### src/rtl/lru_pkg.sv
// Shared types and sizing for the L1 LRU bit-array controller.
package lru_pkg;

  localparam int NUM_SETS = 8;
  localparam int IX_W     = $clog2(NUM_SETS);

  typedef enum logic [1:0] {
    SWEEP  = 2'd0,
    IDLE   = 2'd1,
    LOOKUP = 2'd2,
    UPDATE = 2'd3
  } lru_state_t;

endpackage

### src/rtl/lru_ctrl_if.sv
// Cache-controller request bundle and L-array port bundle for lru_ctrl.
interface lru_ctrl_if;
  import lru_pkg::*;

  logic            flush;
  logic            req;
  logic [IX_W-1:0] set_ix;
  logic            miss;
  logic            hit_way;
  logic            ack;
  logic            victim_way;
  logic            busy;

  modport master (
    output flush, req, set_ix, miss, hit_way,
    input  ack, victim_way, busy
  );

  modport slave (
    input  flush, req, set_ix, miss, hit_way,
    output ack, victim_way, busy
  );
endinterface

interface lru_arr_if;
  import lru_pkg::*;

  logic            arr_we;
  logic [IX_W-1:0] arr_ix;
  logic            arr_din;
  logic            arr_dout;

  modport master (
    output arr_we, arr_ix, arr_din,
    input  arr_dout
  );

  modport slave (
    input  arr_we, arr_ix, arr_din,
    output arr_dout
  );
endinterface

### src/rtl/lru_ctrl.sv
// Write-side controller for the 2-way L1 LRU bit array:
// clears it after reset/flush and runs read-victim / write-back accesses.
module lru_ctrl
  import lru_pkg::*;
(
  input  logic      clk,
  input  logic      rst,
  lru_ctrl_if.slave cif,
  lru_arr_if.master aif
);

  lru_state_t      state;
  logic [IX_W-1:0] cnt;
  logic [IX_W-1:0] ix_q;
  logic            miss_q;
  logic            way_q;
  logic            victim_q;
  logic            flush_pend;
  logic            last;

  logic            we;
  logic [IX_W-1:0] ix;
  logic            din;
  logic            ack;
  logic            busy;

  assign last = (cnt == IX_W'(NUM_SETS - 1));

  always_ff @(posedge clk) begin
    if (rst) begin
      state      <= SWEEP;
      cnt        <= '0;
      ix_q       <= '0;
      miss_q     <= 1'b0;
      way_q      <= 1'b0;
      victim_q   <= 1'b0;
      flush_pend <= 1'b0;
    end else begin
      unique case (state)
        SWEEP: begin
          if (cif.flush) begin
            cnt <= '0;
          end else if (last) begin
            cnt   <= '0;
            state <= IDLE;
          end else begin
            cnt <= cnt + 1'b1;
          end
        end
        IDLE: begin
          // a pending flush beats a waiting request
          if (cif.flush || flush_pend) begin
            flush_pend <= 1'b0;
            cnt        <= '0;
            state      <= SWEEP;
          end else if (cif.req) begin
            ix_q   <= cif.set_ix;
            miss_q <= cif.miss;
            way_q  <= cif.hit_way;
            state  <= LOOKUP;
          end
        end
        LOOKUP: begin
          victim_q <= aif.arr_dout;
          state    <= UPDATE;
          if (cif.flush) flush_pend <= 1'b1;
        end
        UPDATE: begin
          state <= IDLE;
          if (cif.flush) flush_pend <= 1'b1;
        end
        default: state <= SWEEP;
      endcase
    end
  end

  always_comb begin
    we   = 1'b0;
    ix   = ix_q;
    din  = 1'b0;
    ack  = 1'b0;
    busy = 1'b0;
    unique case (1'b1)
      (state == SWEEP): begin
        we   = 1'b1;
        ix   = cnt;
        busy = 1'b1;
      end
      (state == UPDATE): begin
        // L names the LRU way: the other one from the way just used
        we  = 1'b1;
        ack = 1'b1;
        din = miss_q ? ~victim_q : ~way_q;
      end
      default: ;
    endcase
  end

  assign aif.arr_we     = we;
  assign aif.arr_ix     = ix;
  assign aif.arr_din    = din;
  assign cif.ack        = ack;
  assign cif.busy       = busy;
  assign cif.victim_way = victim_q;

endmodule

### src/flat_wrapper.sv
// flat-port wrapper written by rule: the top's interface ports become plain ports
module lru_ctrl_flat import lru_pkg::*;
  (clk, rst, cif_flush, cif_req, cif_set_ix, cif_miss, cif_hit_way, cif_ack, cif_victim_way, cif_busy, aif_arr_we, aif_arr_ix, aif_arr_din, aif_arr_dout);
  lru_ctrl_if cif_i ();
  lru_arr_if aif_i ();
  input  logic clk;
  input  logic rst;
  input wire logic [$bits(cif_i.flush)-1:0] cif_flush;
  input wire logic [$bits(cif_i.req)-1:0] cif_req;
  input wire logic [$bits(cif_i.set_ix)-1:0] cif_set_ix;
  input wire logic [$bits(cif_i.miss)-1:0] cif_miss;
  input wire logic [$bits(cif_i.hit_way)-1:0] cif_hit_way;
  output wire logic [$bits(cif_i.ack)-1:0] cif_ack;
  output wire logic [$bits(cif_i.victim_way)-1:0] cif_victim_way;
  output wire logic [$bits(cif_i.busy)-1:0] cif_busy;
  output wire logic [$bits(aif_i.arr_we)-1:0] aif_arr_we;
  output wire logic [$bits(aif_i.arr_ix)-1:0] aif_arr_ix;
  output wire logic [$bits(aif_i.arr_din)-1:0] aif_arr_din;
  input wire logic [$bits(aif_i.arr_dout)-1:0] aif_arr_dout;
  assign cif_i.flush = cif_flush;
  assign cif_i.req = cif_req;
  assign cif_i.set_ix = cif_set_ix;
  assign cif_i.miss = cif_miss;
  assign cif_i.hit_way = cif_hit_way;
  assign cif_ack = cif_i.ack;
  assign cif_victim_way = cif_i.victim_way;
  assign cif_busy = cif_i.busy;
  assign aif_arr_we = aif_i.arr_we;
  assign aif_arr_ix = aif_i.arr_ix;
  assign aif_arr_din = aif_i.arr_din;
  assign aif_i.arr_dout = aif_arr_dout;
  lru_ctrl u_core (.clk(clk), .rst(rst), .cif(cif_i), .aif(aif_i));
endmodule
### config.mk
export PLATFORM = asap7
export DESIGN_NAME = lru_ctrl_flat
export DESIGN_NICKNAME = d
export VERILOG_FILES = /design/src/rtl/lru_pkg.sv /design/src/rtl/lru_ctrl_if.sv /design/src/rtl/lru_ctrl.sv /design/src/flat_wrapper.sv
export SDC_FILE = /design/constraint.sdc
export NUM_CORES = 1
export LEC_CHECK = 0
export ABC_AREA = 0
export BUFFER_PORTS_ARGS = -buffer_cell BUFx2_ASAP7_75t_R
export CORE_MARGIN = 1.5
export CORE_UTILIZATION = 48
export CORNER = WC
export DETAILED_ROUTE_END_ITERATION = 8
export PLACE_DENSITY_LB_ADDON = 0.2
export SYNTH_ARGS = -nofsm -noshare
export SYNTH_HDL_FRONTEND = slang
export SYNTH_SLANG_ARGS = --single-unit
### constraint.sdc
# times in ps, capacitances in fF
create_clock -name clk -period 325 [get_ports clk]
set_input_delay 65 -clock clk [delete_from_list [all_inputs] [get_ports clk]]
set_output_delay 65 -clock clk [all_outputs]
set_load 0.5 [all_outputs]
# Word level (Yosys, flattened, before mapping)
# Index checks and enable logic that the tools add are counted.
[classes] addsub=1 mul=0 n_div=0 order_cmp=0 n_eq_ne=9 shift=0 n_mux=18 bitwise_logic=3 reduce_logical=10
[op_table] operator="$mux W3" n=4
[op_table] operator="$reduce_and A3 Y1" n=3
[op_table] operator="$mux W2" n=4
[op_table] operator="$pmux W2 S4" n=1
[op_table] operator="$mux W1" n=7
[op_table] operator="$ne A2 B1 Y1 const B" n=3
[op_table] operator="$pmux W3 S2" n=1
[op_table] operator="$eq A2 B2 Y1 const B" n=2
[op_table] operator="$reduce_bool A2 Y1" n=2
[op_table] operator="$reduce_or A2 Y1" n=2
[op_table] operator="$add A3 B1 Y3 const B" n=1
[op_table] operator="$eq A3 B3 Y1 const B" n=1
[op_table] operator="$ne A3 B2 Y1 const B" n=1
[op_table] operator="$not A1 Y1" n=3
[op_table] operator="$eq A2 B1 Y1 const B" n=1
[op_table] operator="$logic_not A2 Y1" n=1
[op_table] operator="$ne A2 B2 Y1 const B" n=1
[op_table] operator="$pmux W1 S2" n=1
[op_table] operator="$reduce_and A2 Y1" n=1
[op_table] operator="$logic_or A1 B1 Y1" n=1
[word_totals] register_bits=12 latchBits=0 ramBits=0 mem_bits_ro=0 input_bits=10 out_inout_bits=8 elab_cells=48 mem_count=0

# Depth between registers and ports, before layout
# Gate-level depths: netlist of run 1.
[depth] word_depth=4 mapped_depth=7

# Least setup slack after synthesis of run 1
# Ideal clock, no wire load.
[synth_path] kind="register -> register" start="register u_core.state[1]" end="register u_core.way_q" setup_time_ps=26.8 t_arrival_ps=321.0 required_time_ps=298.2 setup_slack_ps=-22.8 path_stages_with_launch=8 period_less_slack_ps=347.8 cell_sequence="DFFHQNx1 > BUFx12f > INVx5 > OR5x1 > BUFx6f > NAND2x1 > OA211x2 > BUFx6f"
[synth_between] elab_chain_cells=2
[synth_lines] element="start, declared" line="lru_ctrl.sv:12" rtl="lru_state_t state;"
[synth_lines] element="start signal, assigned" line="lru_ctrl.sv:31" rtl="state <= SWEEP;"
[synth_lines] element="start signal, assigned" line="lru_ctrl.sv:45" rtl="state <= IDLE;"
[synth_lines] element="start signal, assigned" line="lru_ctrl.sv:55" rtl="state <= SWEEP;"
[synth_lines] element="$eq A2 B1 Y1" line="lru_ctrl.sv:39" rtl="unique case (state)"
[synth_lines] element="$reduce_and A3 Y1 (no line)"
[synth_lines] element="end signal, assigned" line="lru_ctrl.sv:59" rtl="way_q <= cif.hit_way;"
[synth_lines] element="end, declared" line="lru_ctrl.sv:16" rtl="logic way_q;"
# Every way passes these cells.
# A chain may end at the register's enable or synchronous reset.

# Worst setup path in the final report of run 1
[layout_path] start="register u_core.state[0]" end="output aif_arr_ix[1]"
[layout_between] elab_chain_cells=2
[layout_lines] element="$logic_not A2 Y1" line="lru_ctrl.sv:84" rtl="(state == SWEEP): begin"
[layout_lines] element="$mux W3" line="lru_ctrl.sv:83" rtl="unique case (1'b1)"
[layout_lines] element="end, declared" line="flat_wrapper.sv:17" rtl="output wire logic [$bits(aif_i.arr_ix)-1:0] aif_arr_ix;"
# Every way passes these cells.

==> results of run 1 <==
[cell usage after synthesis]
cell,number,area share [%]
AND2x2,2,1.7
AND3x1,1,0.85
AO21x1,6,5.1
AO221x2,1,1.6
AOI21x1,3,3.4
BUFx12f,1,2.5
BUFx2,1,0.71
BUFx4f,2,2.3
BUFx6f,6,8.5
DFFHQNx1,12,34
INVx1,9,3.8
INVx5,1,0.99
NAND2x1,11,9.3
NOR2x1,2,1.7
OA211x2,7,7.9
OA21x2,4,4.0
OAI21x1,2,2.3
OR2x2,1,0.85
OR3x1,2,1.7
OR4x1,2,2.0
OR5x1,3,3.4
XNOR2x2,1,1.6
[critical path, cell delays in order (launching register included)]
cell and delay (ps):
DFFHQNx1 108, NAND2x1 26, BUFx6f 37, NAND2x1 17, OA21x2 34, BUFx3 23
[what timing repair did]
| item | in CTS | in global routing |
|---|---|---|
| cloned | 0 | 1 |
| gates resized for setup | 11 | 3 |
| pin swaps | 5 | 7 |
| setup endpoints to repair | 7 | 15 |
| setup buffers | 3 | 3 |
[per-layer routing]
| layer | vias up | track usage [%] | wire, µm |
|---|---|---|---|
| M1 | 315 | - | - |
| M2 | 373 | 7.54 | 74 |
| M3 | 33 | 7.14 | 81 |
| M4 | 13 | 2.05 | 15 |
| M5 | 0 | 2.58 | 11 |
| M6 | 0 | 0 | 0 |
| M7 | - | 0 | 0 |
[worst paths after layout]
path                                      from                     endpoint  slack, ps  cells after the start
setup reg to reg  u_core.state[1]$_SDFFE_PP0P_  u_core.ix_q[1]$_SDFFE_PP0P_        -24                      6
hold / removal                             rst   u_core.cnt[0]$_SDFFE_PP0P_         30                      2
hold reg to reg     u_core.cnt[2]$_SDFFE_PP0P_   u_core.cnt[2]$_SDFFE_PP0P_        111                      2
setup / recovery  u_core.state[0]$_SDFFE_PP0P_                aif_arr_ix[1]        -48                      5
[report_power, final]
| group | switching (mW) | leakage [nW] | internal (mW) |
|---|---|---|---|
| logic | 0.00211 | 159 | 0.00257 |
| registers | 0.000315 | 30.4 | 0.0346 |
| clock network | 0.0120 | 4.71 | 0.0117 |
[cell type report]
type	instances	area, µm²
fillers	120	7.14
clock buffers	4	0.335
inverters	10	0.510
repair buffers	30	2.54
well taps	32	0.933
multi-input cells	48	4.87
flip-flops and latches	12	3.50
[cell families after synthesis]
| family | Yosys count |
|---|---|
| simple gates | 24 |
| compound gates | 23 |
| flops | 12 |
| xor+xnor | 1 |
| buf+inv | 20 |
[registers in the layout, indices dropped and copies added, names as in the netlist]
register,cells
u_core.cnt,3
u_core.ix_q,3
u_core.state,2
u_core.cif.victim_way,1
u_core.flush_pend,1
u_core.miss_q,1
u_core.way_q,1
==> run metrics, run 1 <==
TritonCTS clock tree=built; post-synthesis compound-gate area fraction=24.2%; final hold violations=0; layout cell share with drive strength beyond 1=50.0%; most common cell after layout, fill and taps aside=BUFx2; I/O Pins=18; Via Count=734; Tmin final=373 ps; area share of fa/ha/maj cells after synthesis=0%; CTS Buf Count=3; drt wl/cell=1.35 µm; hold_buf cts=0; crit path capture type=output pin; post-synthesis simple-gate area fraction=21.5%; Cells after Synth=80; Placed Cells=126; library cells used by synthesis=22; total power=63.4 µW; Slew Viols, Final=0; Seq/Total Area, Yosys=33.9%; Slew @ Worst Pin=74.9 ps; Clock Latency Late Sink=61 ps; final setup vio count=13; Final TNS setup=-331 ps; die width=7.63 µm; dpl ws=6.92 ps; # DRC=0; Max Cap Viol=0; NumNets Final=115; worst hold path type=in -> reg; clock transition at the registers of the reported paths=37 ps; dpl cell area=11.7 µm²; WP data required=260 ps; failing checks=setup timing; final WL=183 µm; PwrDens=5000 nW/µm²; XOR/XNOR share of the synthesized area=1.56%; Finished Cell Area=12.7 µm²; first-pass GRT wire length=288 µm; CP Class=reg -> out; Post-Syn Area=10.3 µm²; unrepaired setup endpoints after global routing=true; core area=19.8 µm²; crit path DAT=308 ps; Non-Filler Instances=136; Final Util=64.0%; Ys Warns=1; area delta synth->final=23.1%; maximum VDD drop=1.97 mV; Global Route Usage Sum=3.90%; status=complete, but fails checks; flops & latches, synth=12; clk sink count=12; Crit Path Max Fanout=9; Worst slew margin=76.6%; Placer Congestion=0.487; root cell of the clock tree=BUFx2; grt total ovfl=0; leak pwr=194 nW; H-tree Lvls=1; largest net degree at the start of global routing=12; port bufs=17; most frequent cells in the layout=BUFx2, DFFHQNx1, NAND2x1; max frequency=2.68 GHz; fin crit share=115%; Detailed Route Iter0 Violations=31; CTS max path bufs=2; TritonRoute pass-1 iters=2; net count after synthesis=90; worst hold slack=29.5 ps; FP Rows=16; DP HPWL=139 µm; Initial Util=52.0%; die area=58.3 µm²; startpoint class of the critical path=register; Clock Skew=3.81 ps; setup ws final=-47.7 ps; largest family of logic cells by synthesized area=compound AO/OA/AOI/OAI gates; vias per cell=5.40; Detail Route Antenna Nets=0; vias in the first global route=710; syn avg cell area=0.129 µm²; Antenna Diode Count=0; die height=7.63 µm
No activity file was read; power rests on OpenSTA's default activity.
==> inputs of run 2 (changes only) <==
--- a/constraint.sdc
+++ b/constraint.sdc
@@ -4,2 +4,2 @@
 set_output_delay 65 -clock clk [all_outputs]
-set_load 0.5 [all_outputs]
+set_load 2 [all_outputs]
==> run 2 against run 1 <==
The flow still finishes with violations (setup timing). Cell area is 2.1% higher. Final cell count is 0.74% higher. Power is 7.9% lower. Sequential share of layout area is 0.56 points lower. Fmax is 2.8% higher. Register-to-register slack better by 6 ps. Clock skew is 0.44 ps higher. Die area stayed put. Sequential cell count stayed put. Critical path type unchanged. Critical endpoint is now aif_arr_ix[0]. Highest routed layer unchanged.
==> run metrics, run 2 (synthesis results as in run 1) <==
CP Class=reg -> out (unchanged); port bufs=17 (unchanged); Antenna Diode Count=0 (unchanged); die height=7.63 µm (unchanged); max frequency=2.76 GHz (was 2.68 GHz); M3 WL post-DR=79 µm (was 81 µm); root cell of the clock tree=BUFx2 (unchanged); Initial Util=52.0% (unchanged); failing checks=setup timing (unchanged); most frequent cells in the layout=BUFx2, DFFHQNx1, NAND2x1 (unchanged); maximum VDD drop=1.92 mV (was 1.97 mV); # DRC=0 (unchanged); WP data required=260 ps (about the same); M4 wire length=21 µm (was 15 µm); final setup vio count=12 (was 13); setup ws final=-37.4 ps (was -47.7 ps); H-tree Lvls=1 (unchanged); vias per cell=5.70 (was 5.40); Slew @ Worst Pin=65.5 ps (was 74.9 ps); DP HPWL=138 µm (was 139 µm); area delta synth->final=25.6% (was 23.1%); leak pwr=208 nW (was 194 nW); Via Count=781 (was 734); Slew Viols, Final=0 (unchanged); crit path capture type=output pin (unchanged); TritonRoute pass-1 iters=4 (was 2); Largest regs=u_core.cnt: 3 flops, u_core.ix_q: 3 flops, u_core.state: 2 flops (unchanged); unrepaired setup endpoints after global routing=true (unchanged); Placer Congestion=0.495 (was 0.487); Final TNS setup=-273 ps (was -331 ps); M2 Wirelength=72 µm (was 74 µm); dpl ws=3.06 ps (was 6.92 ps); Detail Route Antenna Nets=0 (unchanged); drt wl/cell=1.34 µm (was 1.35 µm); core area=19.8 µm² (unchanged); NumNets Final=117 (was 115); TritonCTS clock tree=built (unchanged); Tmin final=362 ps (was 373 ps); internal reg-to-reg setup slack=-18 ps (was -24 ps); Global Route Usage Sum=4.04% (was 3.90%); FP Rows=16 (unchanged); Worst slew margin=79.5% (was 76.6%); crit path DAT=297 ps (was 308 ps); clk sink count=12 (unchanged); first-pass GRT wire length=308 µm (was 288 µm); CTS Buf Count=3 (unchanged); total power=58.4 µW (was 63.4 µW); Max Cap Viol=0 (unchanged); most common cell after layout, fill and taps aside=BUFx2 (unchanged); vias in the first global route=762 (was 710); worst hold path type=in -> reg (unchanged); Clock Skew=4.24 ps (was 3.81 ps); final WL=184 µm (was 183 µm); PwrDens=4510 nW/µm² (was 5000 nW/µm²); Detailed Route Iter0 Violations=10 (was 31); layout cell share with drive strength beyond 1=52.4% (was 50.0%); status=complete, but fails checks (unchanged); die width=7.63 µm (unchanged); CTS max path bufs=2 (unchanged); largest net degree at the start of global routing=12 (unchanged); Clock Latency Late Sink=59 ps (was 61 ps); grt total ovfl=0 (unchanged); I/O Pins=18 (unchanged); clock transition at the registers of the reported paths=34 ps (was 37 ps); Crit Path Max Fanout=8 (was 9); final hold violations=0 (unchanged); die area=58.3 µm² (unchanged); startpoint class of the critical path=register (unchanged); fin crit share=112% (was 115%)
==> run 2: cell types whose count changed in the layout (fill, tap and decap cells not counted), sizes merged <==
cell  delta
BUF      +1
==> run 2: layout make-up <==
class	instances	area, µm²
inverter	10	0.525
clock buffer	3	0.219
sequential	12	3.50
timing repair buffer	32	2.84
fill	117	6.88
tap	32	0.933
multi-input combinational	48	4.93
==> run 2: final timing paths <==
check | startpoint | to | depth (start not counted)
worst max-delay path | u_core.state[0]$_SDFFE_PP0P_ | aif_arr_ix[0] | 5
worst min-delay path | rst | u_core.cnt[0]$_SDFFE_PP0P_ | 2
worst max register to register | u_core.state[1]$_SDFFE_PP0P_ | u_core.ix_q[1]$_SDFFE_PP0P_ | 6
worst min register to register | u_core.cnt[2]$_SDFFE_PP0P_ | u_core.cnt[2]$_SDFFE_PP0P_ | 2
==> run 2: where the power goes <==
| part | internal (mW) | total, mW | switching (mW) |
|---|---|---|---|
| Combinational | 0.00285 | 0.00539 | 0.00236 |
| Clock | 0.00741 | 0.0180 | 0.0106 |
| Sequential | 0.0346 | 0.0350 | 0.000342 |
| Total | 0.0449 | 0.0584 | 0.0133 |
==> run 2: per-stage QoR <==
| step | utilization (%) | cell area, µm² | std cells | hold WS [ps] |
|---|---|---|---|---|
| floorplan | - | 10.3 | 80 | 80.9 |
| global route | 65.3 | 12.9 | 137 | 32.5 |
| CTS | 62.6 | 12.4 | 132 | 33.5 |
| global placement | 59.0 | 11.7 | 126 | 103 |
| finish | 65.3 | 12.9 | 137 | 33.7 |
| detailed placement | 59.0 | 11.7 | 126 | 103 |
==> run 2: what timing repair did <==
action                     in CTS  in global routing
pin swaps                       4                  5
gates cloned                    0                  1
resized for setup              10                  7
hold buffers                    0                  0
setup buffers                   3                  5
setup endpoints to repair       7                 12
==> run 2: worst max-delay path, stage by stage (launching register included) <==
cell	delay (ps)
DFFHQNx1	99
NAND2x1	24
BUFx6f	35
NAND2x1	17
OA21x2	37
BUFx6f	25
==> run 2: routing by layer <==
metal  part of all wire (%)  vias to the layer above  global-route usage, %
M1                        -                      318                      -
M2                       39                      397                   8.58
M3                       43                       55                   6.82
M4                       11                       11                   2.26
M5                      6.0                        0                   2.37
M6                        0                        0                      0
M7                        0                        -                      0
==> inputs of run 3 (changes only) <==
Settings changed: CORE_UTILIZATION 48 to 53, GPL_ROUTABILITY_DRIVEN set to 0.
Clock period 325 ps to 362 ps, I/O delays scaled along.
==> run 3 against run 2 <==
Cell area is 6.3% lower. Power is 2.6% lower. Highest routed layer unchanged. Die area is 5.8% lower. Core utilization is 3.2 points higher. Hold slack better by 5.2 ps. Non-clock buffer count is 7 lower. Combinational power is 13% lower. The run still ends with setup timing unresolved. Largest cell class unchanged. Largest power group unchanged. Sequential share of layout area is 1.8 points higher. Critical endpoint is now aif_arr_ix[1].
==> run metrics, run 3 (synthesis results as in run 1) <==
I/O Pins=18 (unchanged); root cell of the clock tree=BUFx2 (unchanged); CP Class=reg -> out (unchanged); Detailed Route Iter0 Violations=13 (was 10); Fill cells=98 (was 117); fin crit share=102%; Antenna Diode Count=0 (unchanged); die height=7.41 µm (was 7.63 µm); vias in the first global route=713 (was 762); Clock Latency Late Sink=60 ps (was 59 ps); first-pass GRT wire length=302 µm (was 308 µm); setup ws final=-6.78 ps (was -37.4 ps); Via Count=751 (was 781); leak pwr=175 nW (was 208 nW); Global Route Usage Sum=4.09% (was 4.04%); worst hold slack=38.9 ps (was 33.7 ps); die width=7.41 µm (was 7.63 µm); final setup vio count=5 (was 12); CTS max path bufs=2 (unchanged); Initial Util=58.2% (was 52.0%); most frequent cells in the layout=BUFx2, DFFHQNx1, NAND2x1 (unchanged); crit path DAT=296 ps (was 297 ps); CTS Buf Count=3 (unchanged); port bufs=17 (unchanged); clk sink count=12 (unchanged); Clock Skew=4.28 ps (was 4.24 ps); Worst slew margin=76.6% (was 79.5%); Combinational Power Share=8.2% (was 9.2%); max frequency=2.71 GHz; unrepaired setup endpoints after global routing=true (unchanged); H-tree Lvls=1 (unchanged); Max Cap Viol=0 (unchanged); Slew Viols, Final=0 (unchanged); most common cell after layout, fill and taps aside=BUFx2 (unchanged); status=complete, but fails checks (unchanged); Tmin final=369 ps; final hold violations=0 (unchanged); core area=17.7 µm² (was 19.8 µm²); largest net degree at the start of global routing=12 (unchanged); Largest regs=u_core.cnt: 3 flops, u_core.ix_q: 3 flops, u_core.state: 2 flops (unchanged); vias per cell=5.82 (was 5.70); DP HPWL=136 µm (was 138 µm); WP data required=290 ps (was 260 ps); drt wl/cell=1.33 µm (was 1.34 µm); Crit Path Max Fanout=9 (was 8); layout cell share with drive strength beyond 1=48.5% (was 52.4%); failing checks=setup timing (unchanged); internal reg-to-reg setup slack=4 ps (was -18 ps); PwrDens=4690 nW/µm² (was 4510 nW/µm²); Power Internal=44.0 µW (was 44.9 µW); Clk pwr share=36.7% (was 30.9%); reported net switching power=12.8 µW (was 13.3 µW); Sequential Power Share=55.1% (was 59.9%); die area=54.9 µm² (was 58.3 µm²); # DRC=0 (unchanged); grt total ovfl=0 (unchanged); FP Rows=15 (was 16); crit path capture type=output pin (unchanged); TritonCTS clock tree=built (unchanged); final WL=172 µm (was 184 µm); Detail Route Antenna Nets=0 (unchanged); startpoint class of the critical path=register (unchanged); maximum VDD drop=1.63 mV (was 1.92 mV); clock transition at the registers of the reported paths=35 ps (was 34 ps); hold_buf cts=0 (unchanged); worst hold path type=in -> reg (unchanged); sw frac=22.4% (was 22.8%); area delta synth->final=17.7% (was 25.6%); Slew @ Worst Pin=74.9 ps (was 65.5 ps); Final Util=68.5% (was 65.3%); TritonRoute pass-1 iters=2 (was 4); NumNets Final=110 (was 117); Final TNS setup=-14.3 ps (was -273 ps)
[run 3: power by group through the flow]
stage               registers (mW)  logic, mW  clock network (mW)
global placement            0.0326    0.00435                   0
global route                0.0313    0.00487              0.0222
floorplan                   0.0325    0.00244                   0
finish                      0.0314    0.00467              0.0209
CTS                         0.0314    0.00467              0.0210
detailed placement          0.0326    0.00438                   0
[run 3: through the flow]
| stage | setup slack, ps | cell area, µm² | cells | power, mW |
|---|---|---|---|---|
| after floorplan | 14.2 | 10.3 | 80 | 0.0350 |
| after global placement | 16.2 | 11.3 | 122 | 0.0370 |
| after detailed placement | 11.2 | 11.3 | 122 | 0.0370 |
| after CTS | -7.33 | 12.1 | 129 | 0.0571 |
| after global routing | -18.0 | 12.1 | 129 | 0.0584 |
| final | -6.78 | 12.1 | 129 | 0.0569 |
[run 3: final timing paths]
kind / from / to / depth (start not counted)
max reg2reg: u_core.state[1]$_SDFFE_PP0P_ / u_core.ix_q[0]$_SDFFE_PP0P_ / 5
min: rst / u_core.cnt[0]$_SDFFE_PP0P_ / 2
max: u_core.state[0]$_SDFFE_PP0P_ / aif_arr_ix[1] / 4
min reg2reg: u_core.cnt[2]$_SDFFE_PP0P_ / u_core.cnt[2]$_SDFFE_PP0P_ / 2
[run 3: area by class of cell]
cell class                 instances  area (µm²)  share of cell area (%)
multi-input combinational         48        4.94                    40.7
sequential                        12        3.50                    28.8
timing repair buffer              25        1.98                    16.3
tap                               30       0.875                    7.21
inverter                          10       0.496                    4.09
clock buffer                       4       0.335                    2.76
[run 3: what timing repair did]
action,CTS,global route
endpoints found under the setup margin,6,11
setup buffers,3,0
pin swaps,1,0
resized for setup,7,0
hold endpoints to repair,0,0
[run 3: metal layers]
metal  GRT usage [%]  wire length (µm)  vias to the layer above
M5              2.00                 9                        0
M6                 0                 0                        0
M7                 0                 0                        -
M4              2.19                17                       10
M2              8.41                66                      391
M1                 -                 -                      305
M3              7.48                79                       45
[run 3: worst max-delay path: stages (launching register included)]
cell      delay, ps
DFFHQNx1        102
NAND2x2          51
NAND2x1          21
OA21x2           29
BUFx2            33
